**src/rtl/spi_pkg.sv**
```systemverilog
// Shared types and constants for the mode-0 SPI master.
package spi_pkg;

  localparam int unsigned SPI_WIDTH       = 8;
  localparam int unsigned SPI_CNT_W       = 8;
  localparam int unsigned SPI_BIT_W       = 3;
  localparam int unsigned SPI_MIN_CLK_DIV = 6;
  localparam int unsigned SPI_MIN_CS      = 1;
  localparam int unsigned SPI_MAX_PARAM   = 255;

  typedef enum logic [2:0] {
    IDLE,
    SETUP,
    HIGH,
    LOW,
    HOLD,
    GAP
  } spi_state_e;

  // True when a timing parameter fits the 8-bit phase counter and its floor.
  function automatic logic param_ok(input int unsigned value, input int unsigned min_value);
    return (value >= min_value) && (value <= SPI_MAX_PARAM);
  endfunction

endpackage

```
**src/rtl/spi_master_if.sv**
```systemverilog
// Fabric handshake plus SPI pins of the master, grouped as one bundle.
interface spi_master_if;
  import spi_pkg::*;

  logic                 start;
  logic [SPI_WIDTH-1:0] tx_data;
  logic                 busy;
  logic                 done;
  logic [SPI_WIDTH-1:0] rx_data;
  logic                 spi_clk;
  logic                 spi_cs;
  logic                 mosi;
  logic                 miso;

  modport master (
    input  start, tx_data, miso,
    output busy, done, rx_data, spi_clk, spi_cs, mosi
  );

  modport slave (
    output start, tx_data, miso,
    input  busy, done, rx_data, spi_clk, spi_cs, mosi
  );

endinterface

```
**src/rtl/spi_phase_timer.sv**
```systemverilog
// Loadable down-counter shared by every timed phase of the SPI frame.
module spi_phase_timer
  import spi_pkg::*;
(
  input  logic                 system_clk,
  input  logic                 system_rst_n,
  input  logic                 load,
  input  logic [SPI_CNT_W-1:0] load_val,
  output logic                 tc_c
);

  logic [SPI_CNT_W-1:0] count;

  // Saturates at zero so a phase that is not reloaded simply waits.
  always_ff @(posedge system_clk or negedge system_rst_n) begin
    if (!system_rst_n) begin
      count <= '0;
    end else if (load) begin
      count <= load_val;
    end else if (count != '0) begin
      count <= count - SPI_CNT_W'(1);
    end
  end

  assign tc_c = (count == '0);

endmodule

```
**src/rtl/spi_master.sv**
```systemverilog
// Mode-0 SPI master: one MSB-first byte exchanged per chip-select window.
module spi_master
  import spi_pkg::*;
#(
  parameter int unsigned CLK_DIV  = 16,
  parameter int unsigned CS_SETUP = 4,
  parameter int unsigned CS_HOLD  = 4,
  parameter int unsigned CS_IDLE  = 8
) (
  input logic          system_clk,
  input logic          system_rst_n,
  spi_master_if.master bus
);

  if (!param_ok(CLK_DIV, SPI_MIN_CLK_DIV)) begin : g_bad_clk_div
    $error("spi_master: CLK_DIV must be 6..255");
  end
  if (!param_ok(CS_SETUP, SPI_MIN_CS)) begin : g_bad_cs_setup
    $error("spi_master: CS_SETUP must be 1..255");
  end
  if (!param_ok(CS_HOLD, SPI_MIN_CS)) begin : g_bad_cs_hold
    $error("spi_master: CS_HOLD must be 1..255");
  end
  if (!param_ok(CS_IDLE, SPI_MIN_CS)) begin : g_bad_cs_idle
    $error("spi_master: CS_IDLE must be 1..255");
  end

  localparam logic [SPI_CNT_W-1:0] DIV_LD   = SPI_CNT_W'(CLK_DIV - 1);
  localparam logic [SPI_CNT_W-1:0] SETUP_LD = SPI_CNT_W'(CS_SETUP - 1);
  localparam logic [SPI_CNT_W-1:0] HOLD_LD  = SPI_CNT_W'(CS_HOLD - 1);
  localparam logic [SPI_CNT_W-1:0] IDLE_LD  = SPI_CNT_W'(CS_IDLE - 1);
  localparam logic [SPI_BIT_W-1:0] LAST_BIT = SPI_BIT_W'(SPI_WIDTH - 1);

  spi_state_e           state;
  spi_state_e           state_nxt;
  logic                 tmr_load_c;
  logic [SPI_CNT_W-1:0] tmr_val_c;
  logic                 tmr_tc_c;
  logic                 accept_c;
  logic                 rise_c;
  logic                 fall_c;
  logic                 cs_off_c;
  logic                 gap_end_c;

  logic [SPI_WIDTH-1:0] tx_sh;
  logic [SPI_WIDTH-1:0] rx_sh;
  logic [SPI_BIT_W-1:0] bit_cnt;
  logic                 busy;
  logic                 done;
  logic [SPI_WIDTH-1:0] rx_data;
  logic                 spi_clk;
  logic                 spi_cs;
  logic                 mosi;

  spi_phase_timer u_timer (
    .system_clk   (system_clk),
    .system_rst_n (system_rst_n),
    .load         (tmr_load_c),
    .load_val     (tmr_val_c),
    .tc_c         (tmr_tc_c)
  );

  always_ff @(posedge system_clk or negedge system_rst_n) begin
    if (!system_rst_n) begin
      state <= IDLE;
    end else begin
      state <= state_nxt;
    end
  end

  // Next state, timer reload and one-cycle edge strobes for the datapath.
  always_comb begin
    state_nxt  = state;
    tmr_load_c = 1'b0;
    tmr_val_c  = '0;
    accept_c   = 1'b0;
    rise_c     = 1'b0;
    fall_c     = 1'b0;
    cs_off_c   = 1'b0;
    gap_end_c  = 1'b0;
    case (state)
      IDLE: begin
        if (bus.start) begin
          accept_c   = 1'b1;
          tmr_load_c = 1'b1;
          tmr_val_c  = SETUP_LD;
          state_nxt  = SETUP;
        end
      end
      SETUP, LOW: begin
        if (tmr_tc_c) begin
          rise_c     = 1'b1;
          tmr_load_c = 1'b1;
          tmr_val_c  = DIV_LD;
          state_nxt  = HIGH;
        end
      end
      HIGH: begin
        if (tmr_tc_c) begin
          fall_c     = 1'b1;
          tmr_load_c = 1'b1;
          // The eighth falling edge closes the frame instead of opening another low phase.
          if (bit_cnt == LAST_BIT) begin
            tmr_val_c = HOLD_LD;
            state_nxt = HOLD;
          end else begin
            tmr_val_c = DIV_LD;
            state_nxt = LOW;
          end
        end
      end
      HOLD: begin
        if (tmr_tc_c) begin
          cs_off_c   = 1'b1;
          tmr_load_c = 1'b1;
          tmr_val_c  = IDLE_LD;
          state_nxt  = GAP;
        end
      end
      GAP: begin
        if (tmr_tc_c) begin
          gap_end_c = 1'b1;
          state_nxt = IDLE;
        end
      end
      default: state_nxt = IDLE;
    endcase
  end

  // Shift registers and pin flops; every pin comes straight from a flop.
  always_ff @(posedge system_clk or negedge system_rst_n) begin
    if (!system_rst_n) begin
      tx_sh   <= '0;
      rx_sh   <= '0;
      bit_cnt <= '0;
      busy    <= 1'b0;
      done    <= 1'b0;
      rx_data <= '0;
      spi_clk <= 1'b0;
      spi_cs  <= 1'b1;
      mosi    <= 1'b0;
    end else begin
      done <= cs_off_c;
      if (accept_c) begin
        tx_sh   <= bus.tx_data;
        bit_cnt <= '0;
        busy    <= 1'b1;
        spi_cs  <= 1'b0;
        mosi    <= bus.tx_data[SPI_WIDTH-1];
      end
      // miso is held stable by the slave well around the edge, so no synchroniser.
      if (rise_c) begin
        spi_clk <= 1'b1;
        rx_sh   <= {rx_sh[SPI_WIDTH-2:0], bus.miso};
      end
      if (fall_c) begin
        spi_clk <= 1'b0;
        tx_sh   <= {tx_sh[SPI_WIDTH-2:0], 1'b0};
        mosi    <= (bit_cnt == LAST_BIT) ? 1'b0 : tx_sh[SPI_WIDTH-2];
        bit_cnt <= bit_cnt + SPI_BIT_W'(1);
      end
      if (cs_off_c) begin
        spi_cs  <= 1'b1;
        rx_data <= rx_sh;
      end
      if (gap_end_c) begin
        busy <= 1'b0;
      end
    end
  end

  assign bus.busy    = busy;
  assign bus.done    = done;
  assign bus.rx_data = rx_data;
  assign bus.spi_clk = spi_clk;
  assign bus.spi_cs  = spi_cs;
  assign bus.mosi    = mosi;

endmodule

```
**src/flat_wrapper.sv**
```systemverilog
// flat-port wrapper written by rule: the top's interface ports become plain ports
module spi_master_flat import spi_pkg::*;
#(
  parameter int unsigned CLK_DIV  = 16,
  parameter int unsigned CS_SETUP = 4,
  parameter int unsigned CS_HOLD  = 4,
  parameter int unsigned CS_IDLE  = 8
)
  (system_clk, system_rst_n, bus_start, bus_tx_data, bus_miso, bus_busy, bus_done, bus_rx_data, bus_spi_clk, bus_spi_cs, bus_mosi);
  spi_master_if bus_i ();
  input logic system_clk;
  input logic system_rst_n;
  input wire logic [$bits(bus_i.start)-1:0] bus_start;
  input wire logic [$bits(bus_i.tx_data)-1:0] bus_tx_data;
  input wire logic [$bits(bus_i.miso)-1:0] bus_miso;
  output wire logic [$bits(bus_i.busy)-1:0] bus_busy;
  output wire logic [$bits(bus_i.done)-1:0] bus_done;
  output wire logic [$bits(bus_i.rx_data)-1:0] bus_rx_data;
  output wire logic [$bits(bus_i.spi_clk)-1:0] bus_spi_clk;
  output wire logic [$bits(bus_i.spi_cs)-1:0] bus_spi_cs;
  output wire logic [$bits(bus_i.mosi)-1:0] bus_mosi;
  assign bus_i.start = bus_start;
  assign bus_i.tx_data = bus_tx_data;
  assign bus_i.miso = bus_miso;
  assign bus_busy = bus_i.busy;
  assign bus_done = bus_i.done;
  assign bus_rx_data = bus_i.rx_data;
  assign bus_spi_clk = bus_i.spi_clk;
  assign bus_spi_cs = bus_i.spi_cs;
  assign bus_mosi = bus_i.mosi;
  spi_master #(.CLK_DIV(CLK_DIV), .CS_SETUP(CS_SETUP), .CS_HOLD(CS_HOLD), .CS_IDLE(CS_IDLE)) u_core (.system_clk(system_clk), .system_rst_n(system_rst_n), .bus(bus_i));
endmodule
```
**config.mk**
```make
export PLATFORM = ihp-sg13g2
export DESIGN_NAME = spi_master_flat
export DESIGN_NICKNAME = d
export VERILOG_FILES = /design/src/rtl/spi_pkg.sv /design/src/rtl/spi_master_if.sv /design/src/rtl/spi_phase_timer.sv /design/src/rtl/spi_master.sv /design/src/flat_wrapper.sv
export SDC_FILE = /design/constraint.sdc
export NUM_CORES = 1
export LEC_CHECK = 0
export ABC_AREA = 0
export BUFFER_PORTS_ARGS = -buffer_cell sg13g2_buf_2
export CORE_ASPECT_RATIO = 0.75
export CORE_UTILIZATION = 62
export DETAILED_ROUTE_END_ITERATION = 8
export PLACE_DENSITY = 0.95
export SLEW_MARGIN = 20
export SYNTH_ARGS = -nofsm -noshare
export SYNTH_HDL_FRONTEND = slang
export SYNTH_HIERARCHICAL = 1
export SYNTH_SLANG_ARGS = --single-unit
```
**constraint.sdc**
```tcl
create_clock -name system_clk -period 5.7 [get_ports system_clk]
set_clock_uncertainty 0.2 [all_clocks]
set_input_delay 0.285 -clock system_clk [delete_from_list [all_inputs] [get_ports system_clk]]
set_output_delay 0.285 -clock system_clk [all_outputs]
set_load 0.01 [all_outputs]
```
==> run_results.csv, run 1 <==
group,metric,value,unit
power_and_ir_drop,cellPowerDensity,208,nW/um2
timing,slew_viol_final,0,
power_and_ir_drop,power_leakage,130,nW
power_and_ir_drop,seqPwrFrac,0.660,
floorplanning,core_area,5680,um2
power_and_ir_drop,p_switching,0.177,mW
setup_path,arrival,1.80,ns
power_and_ir_drop,power,0.829,mW
global_routing,antenna_found_initial,0,
floorplanning,design.die.area,12500,um2
floorplanning,die_h,101,um
clock_network,numCtsBuffers,9,
clock_network,holdBufCountCts,0,
global_routing,grt_max_degree,9,
yosys,synth-xor-area-share,0.00398,
run,maxCapViolCount,0,
finish,syn_to_final_growth,9.05,%
clock_network,cts_root_buf,"buf_4",
yosys,synth-simple-area-share,0.122,
power_and_ir_drop,clkPwrFrac,0.150,
power_and_ir_drop,p_int,0.651,mW
finish,diodes,0,
clock_network,clock_sinks,42,
route,firstDrtPassIters,4,
floorplanning,fp-row-count,17,
yosys,ys_types,31,
finish,drive_gt1_frac,0.182,
floorplanning,fp.dieW,124,um
power_and_ir_drop,comb_power_share,0.190,
placed_design,io_buffers,24,
placed_design,placed_area,3820,um2
yosys,synth-main-ff-cell,"dfrbpq_1",
route,antenna_left,0,
finish,design_area,3980,um2
yosys,synth.area.mux_share,0.159,
hold_path,hold_path_class,"in2async",
outcome,status,"finished clean",
yosys,ys_seq_area_frac,0.564,
timing,final-setup-viol-count,0,
setup_path,crit_type,"reg2reg",
yosys,ys_ff_latch,42,
timing,fmax,527,MHz
floorplanning,ios,25,
finish,nFillCells,260,
clock_network,clock_latency,0.22,ns
timing,finalCriticalPeriod,1.90,ns
route,wl_per_cell,24.6,um
clock_network,cts_resized,0,
placed_design,gp_congestion,0.479,
timing,slew_headroom,0.870,
yosys,syn_inst,172,
timing,period_share,0.333,
yosys,synth_comb_area_leader,"multiplexers",
timing,final_hold_viol_count,0,
yosys,synth-compound-area-share,0.0850,
timing,drv_fanout,0,
clock_network,cts_setup_buffers,0,
route,first_iter_violations,128,
clock_network,h-tree-depth,3,
route,via_per_inst,6.27,
power_and_ir_drop,vdd_ir_drop_max,1.19,mV
route,post-route-drc-count,0,
yosys,syn_area,3650,um2
global_routing,grt_usage,0.0623,
setup_path,critical_path.max_fanout,8,
timing,final.setup.tns,0,ns
global_routing,grt_pass1_vias,1428,
setup_path,required,5.61,ns
placed_design,hpwl,4.08,mm
finish,most-common-layout-cells,"42 x dfrbpq_1, 32 x mux2_1, 24 x buf_2",
yosys,syn_avg_cell_area,21.2,um2
timing,tightest_slew,0.326,ns
power_and_ir_drop,swShare,0.214,
timing,rsz0062_at_grt,"no",
route,num_vias,1380,
route,routed_wl,5.42,mm
global_routing,grt_first_pass_wirelength,8.81,mm
floorplanning,nWellTaps,0,
yosys,synth_warnings,5,
clock_network,cts_tree,"done",
setup_path,crit_path_end_kind,"flip-flop",
finish,final-seq-area,2060,um2
floorplanning,start_util,0.643,
finish,final_common_cell,"dfrbpq_1",
setup_path,worst_setup_path_start_kind,"flip-flop",
finish,final_nets,228,
clock_network,clkTransAtPathRegs,0.04,ns
finish,multiInputGateArea,1350,um2
global_routing,gr-total-overflow,0,
clock_network,cts_buffer_depth,2,
-- metrics by stage --
step	worst slack [ns]	util	instances	hold WS [ns]
3_5_place_dp	3.88	0.673	205	0.0969
3_3_place_gp	3.94	0.673	205	0.0931
6_report	3.80	0.701	220	0.0519
5_1_grt	3.68	0.701	220	0.0291
4_1_cts	3.86	0.701	220	0.0426
2_1_floorplan	3.90	-	175	0.0725
-- synth_stat cells (2+ instances only) --
library cell / n / share of area
nor2_1: 6 / 0.012
a21o_1: 4 / 0.014
or2_1: 2 / 0.0050
nor4_1: 4 / 0.012
a21oi_1: 11 / 0.027
buf_16: 2 / 0.025
nand2b_1: 5 / 0.012
nor3_1: 6 / 0.015
o21ai_1: 14 / 0.035
dfrbpq_1: 42 / 0.56
nand2_1: 7 / 0.014
nand3_1: 5 / 0.012
a22oi_1: 3 / 0.0089
buf_4: 3 / 0.012
mux2_1: 32 / 0.16
nor2b_1: 2 / 0.0050
inv_1: 8 / 0.012
buf_1: 2 / 0.0040
or3_2: 2 / 0.0080
-- state kept, by name (all words and copies together), names as in the netlist --
signal and flops:
u_core/rx_sh 8, u_core/bus.done 1, u_core/bus.spi_clk 1, u_core/state 3
u_core/u_timer/count 8, u_core/tx_sh 7, u_core/bus.rx_data 8, u_core/bus.spi_cs 1
u_core/bit_cnt 3, u_core/bus.busy 1, u_core/bus.mosi 1
-- cell families after synthesis --
family / after synthesis
other: 1
XOR/XNOR: 1
buffers and inverters: 18
multiplexers: 32
AND/OR/NAND/NOR: 46
AO/OA/AOI/OAI: 32
flip-flops: 42
-- worst paths after layout --
kind                                          from                       to  slack, ns  cells after the start
min in group system_clk                   bus_miso          u_core/rx_sh[0]       0.06                      2
min                                   system_rst_n          u_core/tx_sh[4]       0.05                      1
max reg2reg                u_core/u_timer/count[0]  u_core/u_timer/count[1]       3.80                      9
max in group asynchronous             system_rst_n    u_core/bus.rx_data[6]       4.69                      3
max                        u_core/u_timer/count[0]  u_core/u_timer/count[1]       3.80                      9
min reg2reg                      u_core/bus.spi_cs        u_core/bus.spi_cs       0.10                      2
-- metal layers --
metal | global-route usage | wire, um
Metal2 | 0.166 | 2900
Metal3 | 0.0928 | 2390
Metal4 | 0 | 118
Metal5 | 0 | 0
-- area by class of cell --
class,count,share of cell area
Clock buffer,9,0.0328
Clock inverter,6,0.00820
Inverter,9,0.0137
Multi-Input combinational cell,111,0.339
Sequential cell,42,0.517
Tie cell,4,0.00729
Timing Repair Buffer,39,0.0820
-- worst max-delay path, cell delays in order, from the launching register on --
cell,delay (ns)
dfrbpq_1,0.22
or4_1,0.33
nor2b_2,0.13
inv_1,0.08
nor4_2,0.27
inv_1,0.08
nand4_1,0.07
buf_1,0.20
nor3_1,0.09
a21o_1,0.12
-- power groups by stage --
stage / combinational [mW] / sequential (mW) / clock [mW]
floorplan: 0.145 / 0.539 / 0
global placement: 0.146 / 0.547 / 0
detailed placement: 0.154 / 0.552 / 0
CTS: 0.155 / 0.547 / 0.127
global route: 0.173 / 0.554 / 0.139
finish: 0.157 / 0.547 / 0.124
Power figures use the tool's default switching activity.
==> run 2, diff against run 1 <==
--- a/config.mk
+++ b/config.mk
@@ -5,12 +5,12 @@
 export SDC_FILE = /design/constraint.sdc
 export NUM_CORES = 1
 export LEC_CHECK = 0
-export ABC_AREA = 0
+export ABC_AREA = 1
 export BUFFER_PORTS_ARGS = -buffer_cell sg13g2_buf_2
 export CORE_ASPECT_RATIO = 0.75
-export CORE_UTILIZATION = 62
+export CORE_UTILIZATION = 52
 export DETAILED_ROUTE_END_ITERATION = 8
-export PLACE_DENSITY = 0.95
+export PLACE_DENSITY = 0.88
 export SLEW_MARGIN = 20
 export SYNTH_ARGS = -nofsm -noshare
 export SYNTH_HDL_FRONTEND = slang
==> constraint.sdc (replaced) <==
create_clock -name system_clk -period 1.62 [get_ports system_clk]
set_clock_uncertainty 0.2 [all_clocks]
set_input_delay 0.081 -clock system_clk [delete_from_list [all_inputs] [get_ports system_clk]]
set_output_delay 0.081 -clock system_clk [all_outputs]
set_load 0.01 [all_outputs]
==> run_results.csv, run 2 <==
group,metric,value,unit
power_and_ir_drop,vdd_ir_drop_max,7.95,mV
timing,final_hold_viol_count,0,
route,firstDrtPassIters,4,
power_and_ir_drop,power_leakage,151,nW
yosys,synthTopCellsByCount,"53 x nand2_1, 42 x dfrbpq_1, 30 x inv_1",
yosys,ys_types,25,
finish,final_nets,337,
finish,syn_to_final_growth,29.5,%
clock_network,cts_tree,"done",
clock_network,cts_buffer_depth,2,
global_routing,grt_usage,0.0683,
timing,tightest_slew,0.221,ns
yosys,syn_inst,237,
clock_network,clkTransAtPathRegs,0.04,ns
yosys,syn_avg_cell_area,15.6,um2
power_and_ir_drop,cellPowerDensity,723,nW/um2
finish,design_area,4780,um2
run,maxCapViolCount,0,
yosys,ys_seq_area_frac,0.557,
route,antenna_left,0,
timing,rsz0062_at_grt,"yes",
timing,finalCriticalPeriod,1.66,ns
yosys,synth_area_leaders,"dfrbpq_1 56%, nand2_1 10%, o21ai_1 4.9%",
route,wl_per_cell,21.2,um
route,via_per_inst,5.71,
setup_path,path_delay_family,"simple AND/OR/NAND/NOR gates",
setup_path,crit_path_end_kind,"flip-flop",
outcome,status,"complete, but fails checks",
setup_path,rrSetupSlack,-0.04,ns
route,routed_wl,6.97,mm
finish,top_regs,"u_core/bus.rx_data x8, u_core/rx_sh x8, u_core/u_timer/count x8",
yosys,ys_ff_latch,42,
route,wl_metal2,3.86,mm
yosys,synth_top_area_frac,0.557,
hold_path,hold_path_class,"in2reg",
finish,final_cells,329,
hold_path,hold_path_depth,4,
route,num_vias,1878,
floorplanning,fp.dieW,132,um
hold_path,whs_endpoint,"u_core/bus.spi_cs",
floorplanning,design.die.area,14300,um2
setup_path,reg2reg_depth,13,
setup_path,critical_path.max_fanout,6,
setup_path,r2r_start,"u_core/u_timer/count[1]",
timing,worst_slack,-0.0355,ns
hold_path,min_from,"bus_start",
finish,drive_gt1_frac,0.289,
global_routing,grt_first_pass_wirelength,10.7,mm
global_routing,grt_max_degree,9,
yosys,yosysMostFrequentCell,"nand2_1",
floorplanning,die_h,108,um
setup_path,r2r-end,"u_core/u_timer/count[3]",
yosys,syn_area,3690,um2
floorplanning,ios,25,
setup_path,cp_common_cell,"nand2_2",
placed_design,placed_area,4080,um2
finish,diodes,0,
finish,final_common_cell,"nand2_1",
setup_path,cp_cell_sequence,"nor2_2 > nand3_1 > nor3_2 > nand3b_1 > inv_2 > buf_2 > nand2_2 > nand4_1 > buf_2 > buf_8 > a21oi_2 > nand2_2 > nand2_2",
placed_design,gp_congestion,0.499,
setup_path,worst_setup_path_start_kind,"flip-flop",
timing,period_share,1.02,
finish,most-common-layout-cells,"48 x nand2_1, 39 x dfrbpq_1, 37 x buf_2",
yosys,synth_top_area_cell,"dfrbpq_1",
placed_design,io_buffers,24,
route,wl_metal3,2.84,mm
timing,drv_fanout,0,
setup_path,slowest_delay,0.20,ns
global_routing,antenna_found_initial,0,
floorplanning,core_area,6600,um2
clock_network,h-tree-depth,3,
floorplanning,nWellTaps,0,
setup_path,required,1.54,ns
setup_path,arrival,1.57,ns
route,post-route-drc-count,0,
setup_path,worstSetupStartpoint,"u_core/u_timer/count[1]",
setup_path,cp_num_buf_inv,4,
setup_path,crit_type,"reg2reg",
outcome,violations,"setup timing",
route,first_iter_violations,116,
clock_network,cts_root_buf,"buf_4",
global_routing,grt_pass1_vias,1880,
floorplanning,start_util,0.560,
placed_design,place_inst,289,
clock_network,numCtsBuffers,9,
floorplanning,fp-row-count,18,
timing,slew_viol_final,0,
timing,fmax,604,MHz
timing,slew_headroom,0.912,
yosys,synth-main-ff-cell,"dfrbpq_1",
global_routing,gr-total-overflow,0,
route,route.metal4.wl,264,um
placed_design,hpwl,4.72,mm
setup_path,worst_path_max_delay_cell,"dfrbpq_2",
yosys,synth_warnings,5,
timing,final-setup-viol-count,7,
clock_network,clock_sinks,42,
clock_network,clock_latency,0.23,ns
run 2: cell count changes in the layout (fill, tap and decap cells not counted), sizes merged, moves of 4 or more:
cell / delta
nand3: +11
a21o: -4
mux2: -31
inv: +23
a21oi: +7
nor2: +18
nand2: +49
o21ai: +6
dlygate4sd3: +10
nor4: -4
buf: +32
run 2: tightest hold or removal path: stages:
cell and delay (ns):
buf_2 0.06, nand3_1 0.06, buf_1 0.13, o21ai_1 0.06
run 2: final cells by class:
cell class / instances / area, um2
Multi-Input combinational cell: 155 / 1420
Clock buffer: 9 / 131
Tie cell: 4 / 29.0
Fill cell: 288 / 1820
Timing Repair Buffer: 81 / 904
Inverter: 32 / 200
Sequential cell: 42 / 2060
Clock inverter: 6 / 32.7
run 2: kinds of logic (layout without fill, tap and decap cells):
family,count (synthesis),count (layout),synth area share
buffers and inverters,39,128,0.0796
other,1,4,0.00197
AO/OA/AOI/OAI,38,38,0.0963
flip-flops,42,42,0.557
AND/OR/NAND/NOR,116,116,0.260
multiplexers,1,1,0.00491
run 2: worst max path at each step:
stage | endpoint | slack, ns | cells past startpoint
2_1_floorplan | u_core/u_timer/count[2] | -0.24 | 13
3_3_place_gp | u_core/u_timer/count[3] | 0.07 | 14
3_5_place_dp | u_core/u_timer/count[4] | -0.04 | 14
4_1_cts | u_core/u_timer/count[1] | 0.002 | 14
5_1_grt | u_core/u_timer/count[3] | -0.19 | 14
6_report | u_core/u_timer/count[3] | -0.04 | 13
run 2: stage by stage:
step                      total power [mW]  setup WS, ns  setup TNS (ns)  hold slack, ns   util
after floorplan                       2.55        -0.238           -1.66         -0.0220      -
after global placement                2.79        0.0722               0          0.0564  0.618
after detailed placement              2.84       -0.0389          -0.112          0.0614  0.618
after CTS                             3.31       0.00156               0        0.000889  0.676
after global routing                  3.65        -0.189           -3.66         0.00788  0.725
final                                 3.46       -0.0355          -0.130       0.0000979  0.725
run 2: per-layer routing:
layer / vias up / part of all wire / track usage
Metal5: - / 0 / 0
Metal4: 0 / 0.038 / 0.00420
Metal3: 60 / 0.41 / 0.105
Metal2: 850 / 0.55 / 0.176
Metal1: 968 / - / -
run 2: report_power, final:
group / total, mW / switching [mW] / internal (mW)
Clock: 0.449 / 0.234 / 0.215
Sequential: 2.07 / 0.155 / 1.92
Combinational: 0.939 / 0.500 / 0.438
run 2: repair_timing:
action	4_1_cts	5_1_grt
endpoints found under the hold margin	14	0
setup buffers	7	10
endpoints found under the setup margin	13	37
resized for setup	1	49
pin swaps	2	9
hold buffers	10	0
==> run 3, diff against run 2 <==
--- a/config.mk
+++ b/config.mk
@@ -5,12 +5,12 @@
 export SDC_FILE = /design/constraint.sdc
 export NUM_CORES = 1
 export LEC_CHECK = 0
-export ABC_AREA = 1
 export BUFFER_PORTS_ARGS = -buffer_cell sg13g2_buf_2
 export CORE_ASPECT_RATIO = 0.75
 export CORE_UTILIZATION = 52
+export CTS_CLUSTER_SIZE = 7
 export DETAILED_ROUTE_END_ITERATION = 8
-export PLACE_DENSITY = 0.88
+export PLACE_DENSITY = 0.89
 export SLEW_MARGIN = 20
 export SYNTH_ARGS = -nofsm -noshare
 export SYNTH_HDL_FRONTEND = slang
==> run_results.csv, run 3 (synthesis gave the netlist of run 1 again) <==
group,metric,value,unit
route,wl_per_cell,25.1,um
global_routing,grtUsagemetal2,0.192,
global_routing,grt_first_pass_wirelength,10.1,mm
timing,tightest_slew,0.250,ns
clock_network,cts_root_buf,"buf_4",
clock_network,cts_buffer_depth,2,
clock_network,cts_tree,"done",
route,firstDrtPassIters,4,
clock_network,clkTransAtPathRegs,0.04,ns
clock_network,h-tree-depth,3,
timing,drv_fanout,0,
timing,period_share,0.965,
power_and_ir_drop,cellPowerDensity,694,nW/um2
route,post-route-drc-count,0,
route,first_iter_violations,133,
power_and_ir_drop,power,2.99,mW
floorplanning,ios,25,
timing,slew_viol_final,0,
finish,final_nets,257,
finish,final_common_cell,"dfrbpq_1",
finish,most-common-layout-cells,"41 x dfrbpq_1, 32 x mux2_1, 30 x buf_2",
clock_network,numCtsBuffers,9,
timing,hold_slack,0.0172,ns
finish,diodes,0,
setup_path,arrival,1.47,ns
timing,slew_headroom,0.900,
floorplanning,start_util,0.556,
floorplanning,design.die.area,14200,um2
power_and_ir_drop,vdd_ir_drop_max,4.26,mV
setup_path,crit_path_end_kind,"flip-flop",
placed_design,gp_congestion,0.518,
timing,final.setup.tns,0,ns
placed_design,io_buffers,24,
floorplanning,fp-row-count,18,
setup_path,r2r_start,"u_core/u_timer/count[4]",
global_routing,grt_usage,0.0654,
placed_design,placed_area,3940,um2
setup_path,required,1.53,ns
power_and_ir_drop,power_leakage,165,nW
finish,syn_to_final_growth,18.0,%
timing,fmax,640,MHz
hold_path,hold_path_class,"in2reg",
placed_design,hpwl,4.56,mm
finish,top_regs,"u_core/bus.rx_data x8, u_core/rx_sh x8, u_core/u_timer/count x8",
timing,final-setup-viol-count,0,
setup_path,critical_path.max_fanout,7,
route,routed_wl,6.25,mm
floorplanning,die_h,108,um
floorplanning,nWellTaps,0,
route,antenna_left,0,
global_routing,gr-total-overflow,0,
global_routing,gr-usage-metal4,0,
outcome,status,"finished clean",
setup_path,worst_setup_path_start_kind,"flip-flop",
floorplanning,fp.dieW,132,um
timing,final_hold_viol_count,0,
timing,finalCriticalPeriod,1.56,ns
hold_path,min_from,"bus_tx_data[7]",
finish,design_area,4310,um2
clock_network,clock_latency,0.22,ns
finish,nFillCells,327,
finish,drive_gt1_frac,0.197,
run,maxCapViolCount,0,
global_routing,grt_pass1_vias,1546,
route,via_per_inst,6.06,
clock_network,clock_sinks,42,
global_routing,grtUsagemetal3,0.0865,
setup_path,worstSetupStartpoint,"u_core/u_timer/count[4]",
global_routing,grt_max_degree,9,
global_routing,antenna_found_initial,0,
global_routing,busiest_layer,"Metal2",
floorplanning,core_area,6560,um2
setup_path,crit_type,"reg2reg",
route,num_vias,1509,
==> run 3: cell type report <==
| type | instances | area, um2 | share of cell area |
|---|---|---|---|
| Sequential cell | 42 | 2060 | 0.478 |
| Multi-Input combinational cell | 111 | 1360 | 0.316 |
| Timing Repair Buffer | 68 | 639 | 0.148 |
| Clock buffer | 9 | 131 | 0.0303 |
| Inverter | 9 | 56.2 | 0.0131 |
| Clock inverter | 6 | 32.7 | 0.00758 |
| Tie cell | 4 | 29.0 | 0.00674 |
==> run 3: critical path, stage by stage (launching register included) <==
cell and delay (ns):
dfrbpq_1 0.19, nor4_2 0.18, nor2b_2 0.20, nand2b_1 0.10
or2_1 0.14, buf_1 0.13, buf_2 0.15, mux2_1 0.15
==> run 3: stage by stage <==
step | setup slack, ns | instances | util
2_1_floorplan | -0.0789 | 175 | -
3_3_place_gp | 0.116 | 219 | 0.600
3_5_place_dp | 0.0568 | 219 | 0.600
4_1_cts | 0.0427 | 246 | 0.651
5_1_grt | -0.0359 | 249 | 0.656
6_report | 0.0564 | 249 | 0.656
==> run 3: repair_timing <==
item                                    CTS  global route
endpoints found under the setup margin    1            13
gates resized for setup                   0             5
cloned                                    0             0
setup buffers                             2             3
hold buffers                             10             0
endpoints found under the hold margin    12             0
==> run 3: layer usage <==
| metal | part of all wire | wire length (um) | up-vias |
|---|---|---|---|
| Metal2 | 0.58 | 3610 | 683 |
| Metal1 | - | - | 782 |
| Metal3 | 0.39 | 2430 | 44 |
| Metal5 | 0 | 0 | - |
| Metal4 | 0.033 | 204 | 0 |
==> run 3: worst paths after layout <==
kind	to	depth (start not counted)	slack, ns
max in group asynchronous	u_core/tx_sh[5]	4	0.55
min reg2reg	u_core/bus.spi_clk	2	0.10
min	u_core/bus.mosi	4	0.02
max	u_core/tx_sh[2]	7	0.06
min in group asynchronous	u_core/bus.rx_data[4]	2	0.23
max reg2reg	u_core/tx_sh[2]	7	0.06
==> run 3: power breakdown <==
part	internal, mW	total, mW	switching (mW)
combinational	0.348	0.622	0.274
clock	0.215	0.449	0.234
sequential	1.78	1.92	0.142
total	2.34	2.99	0.651
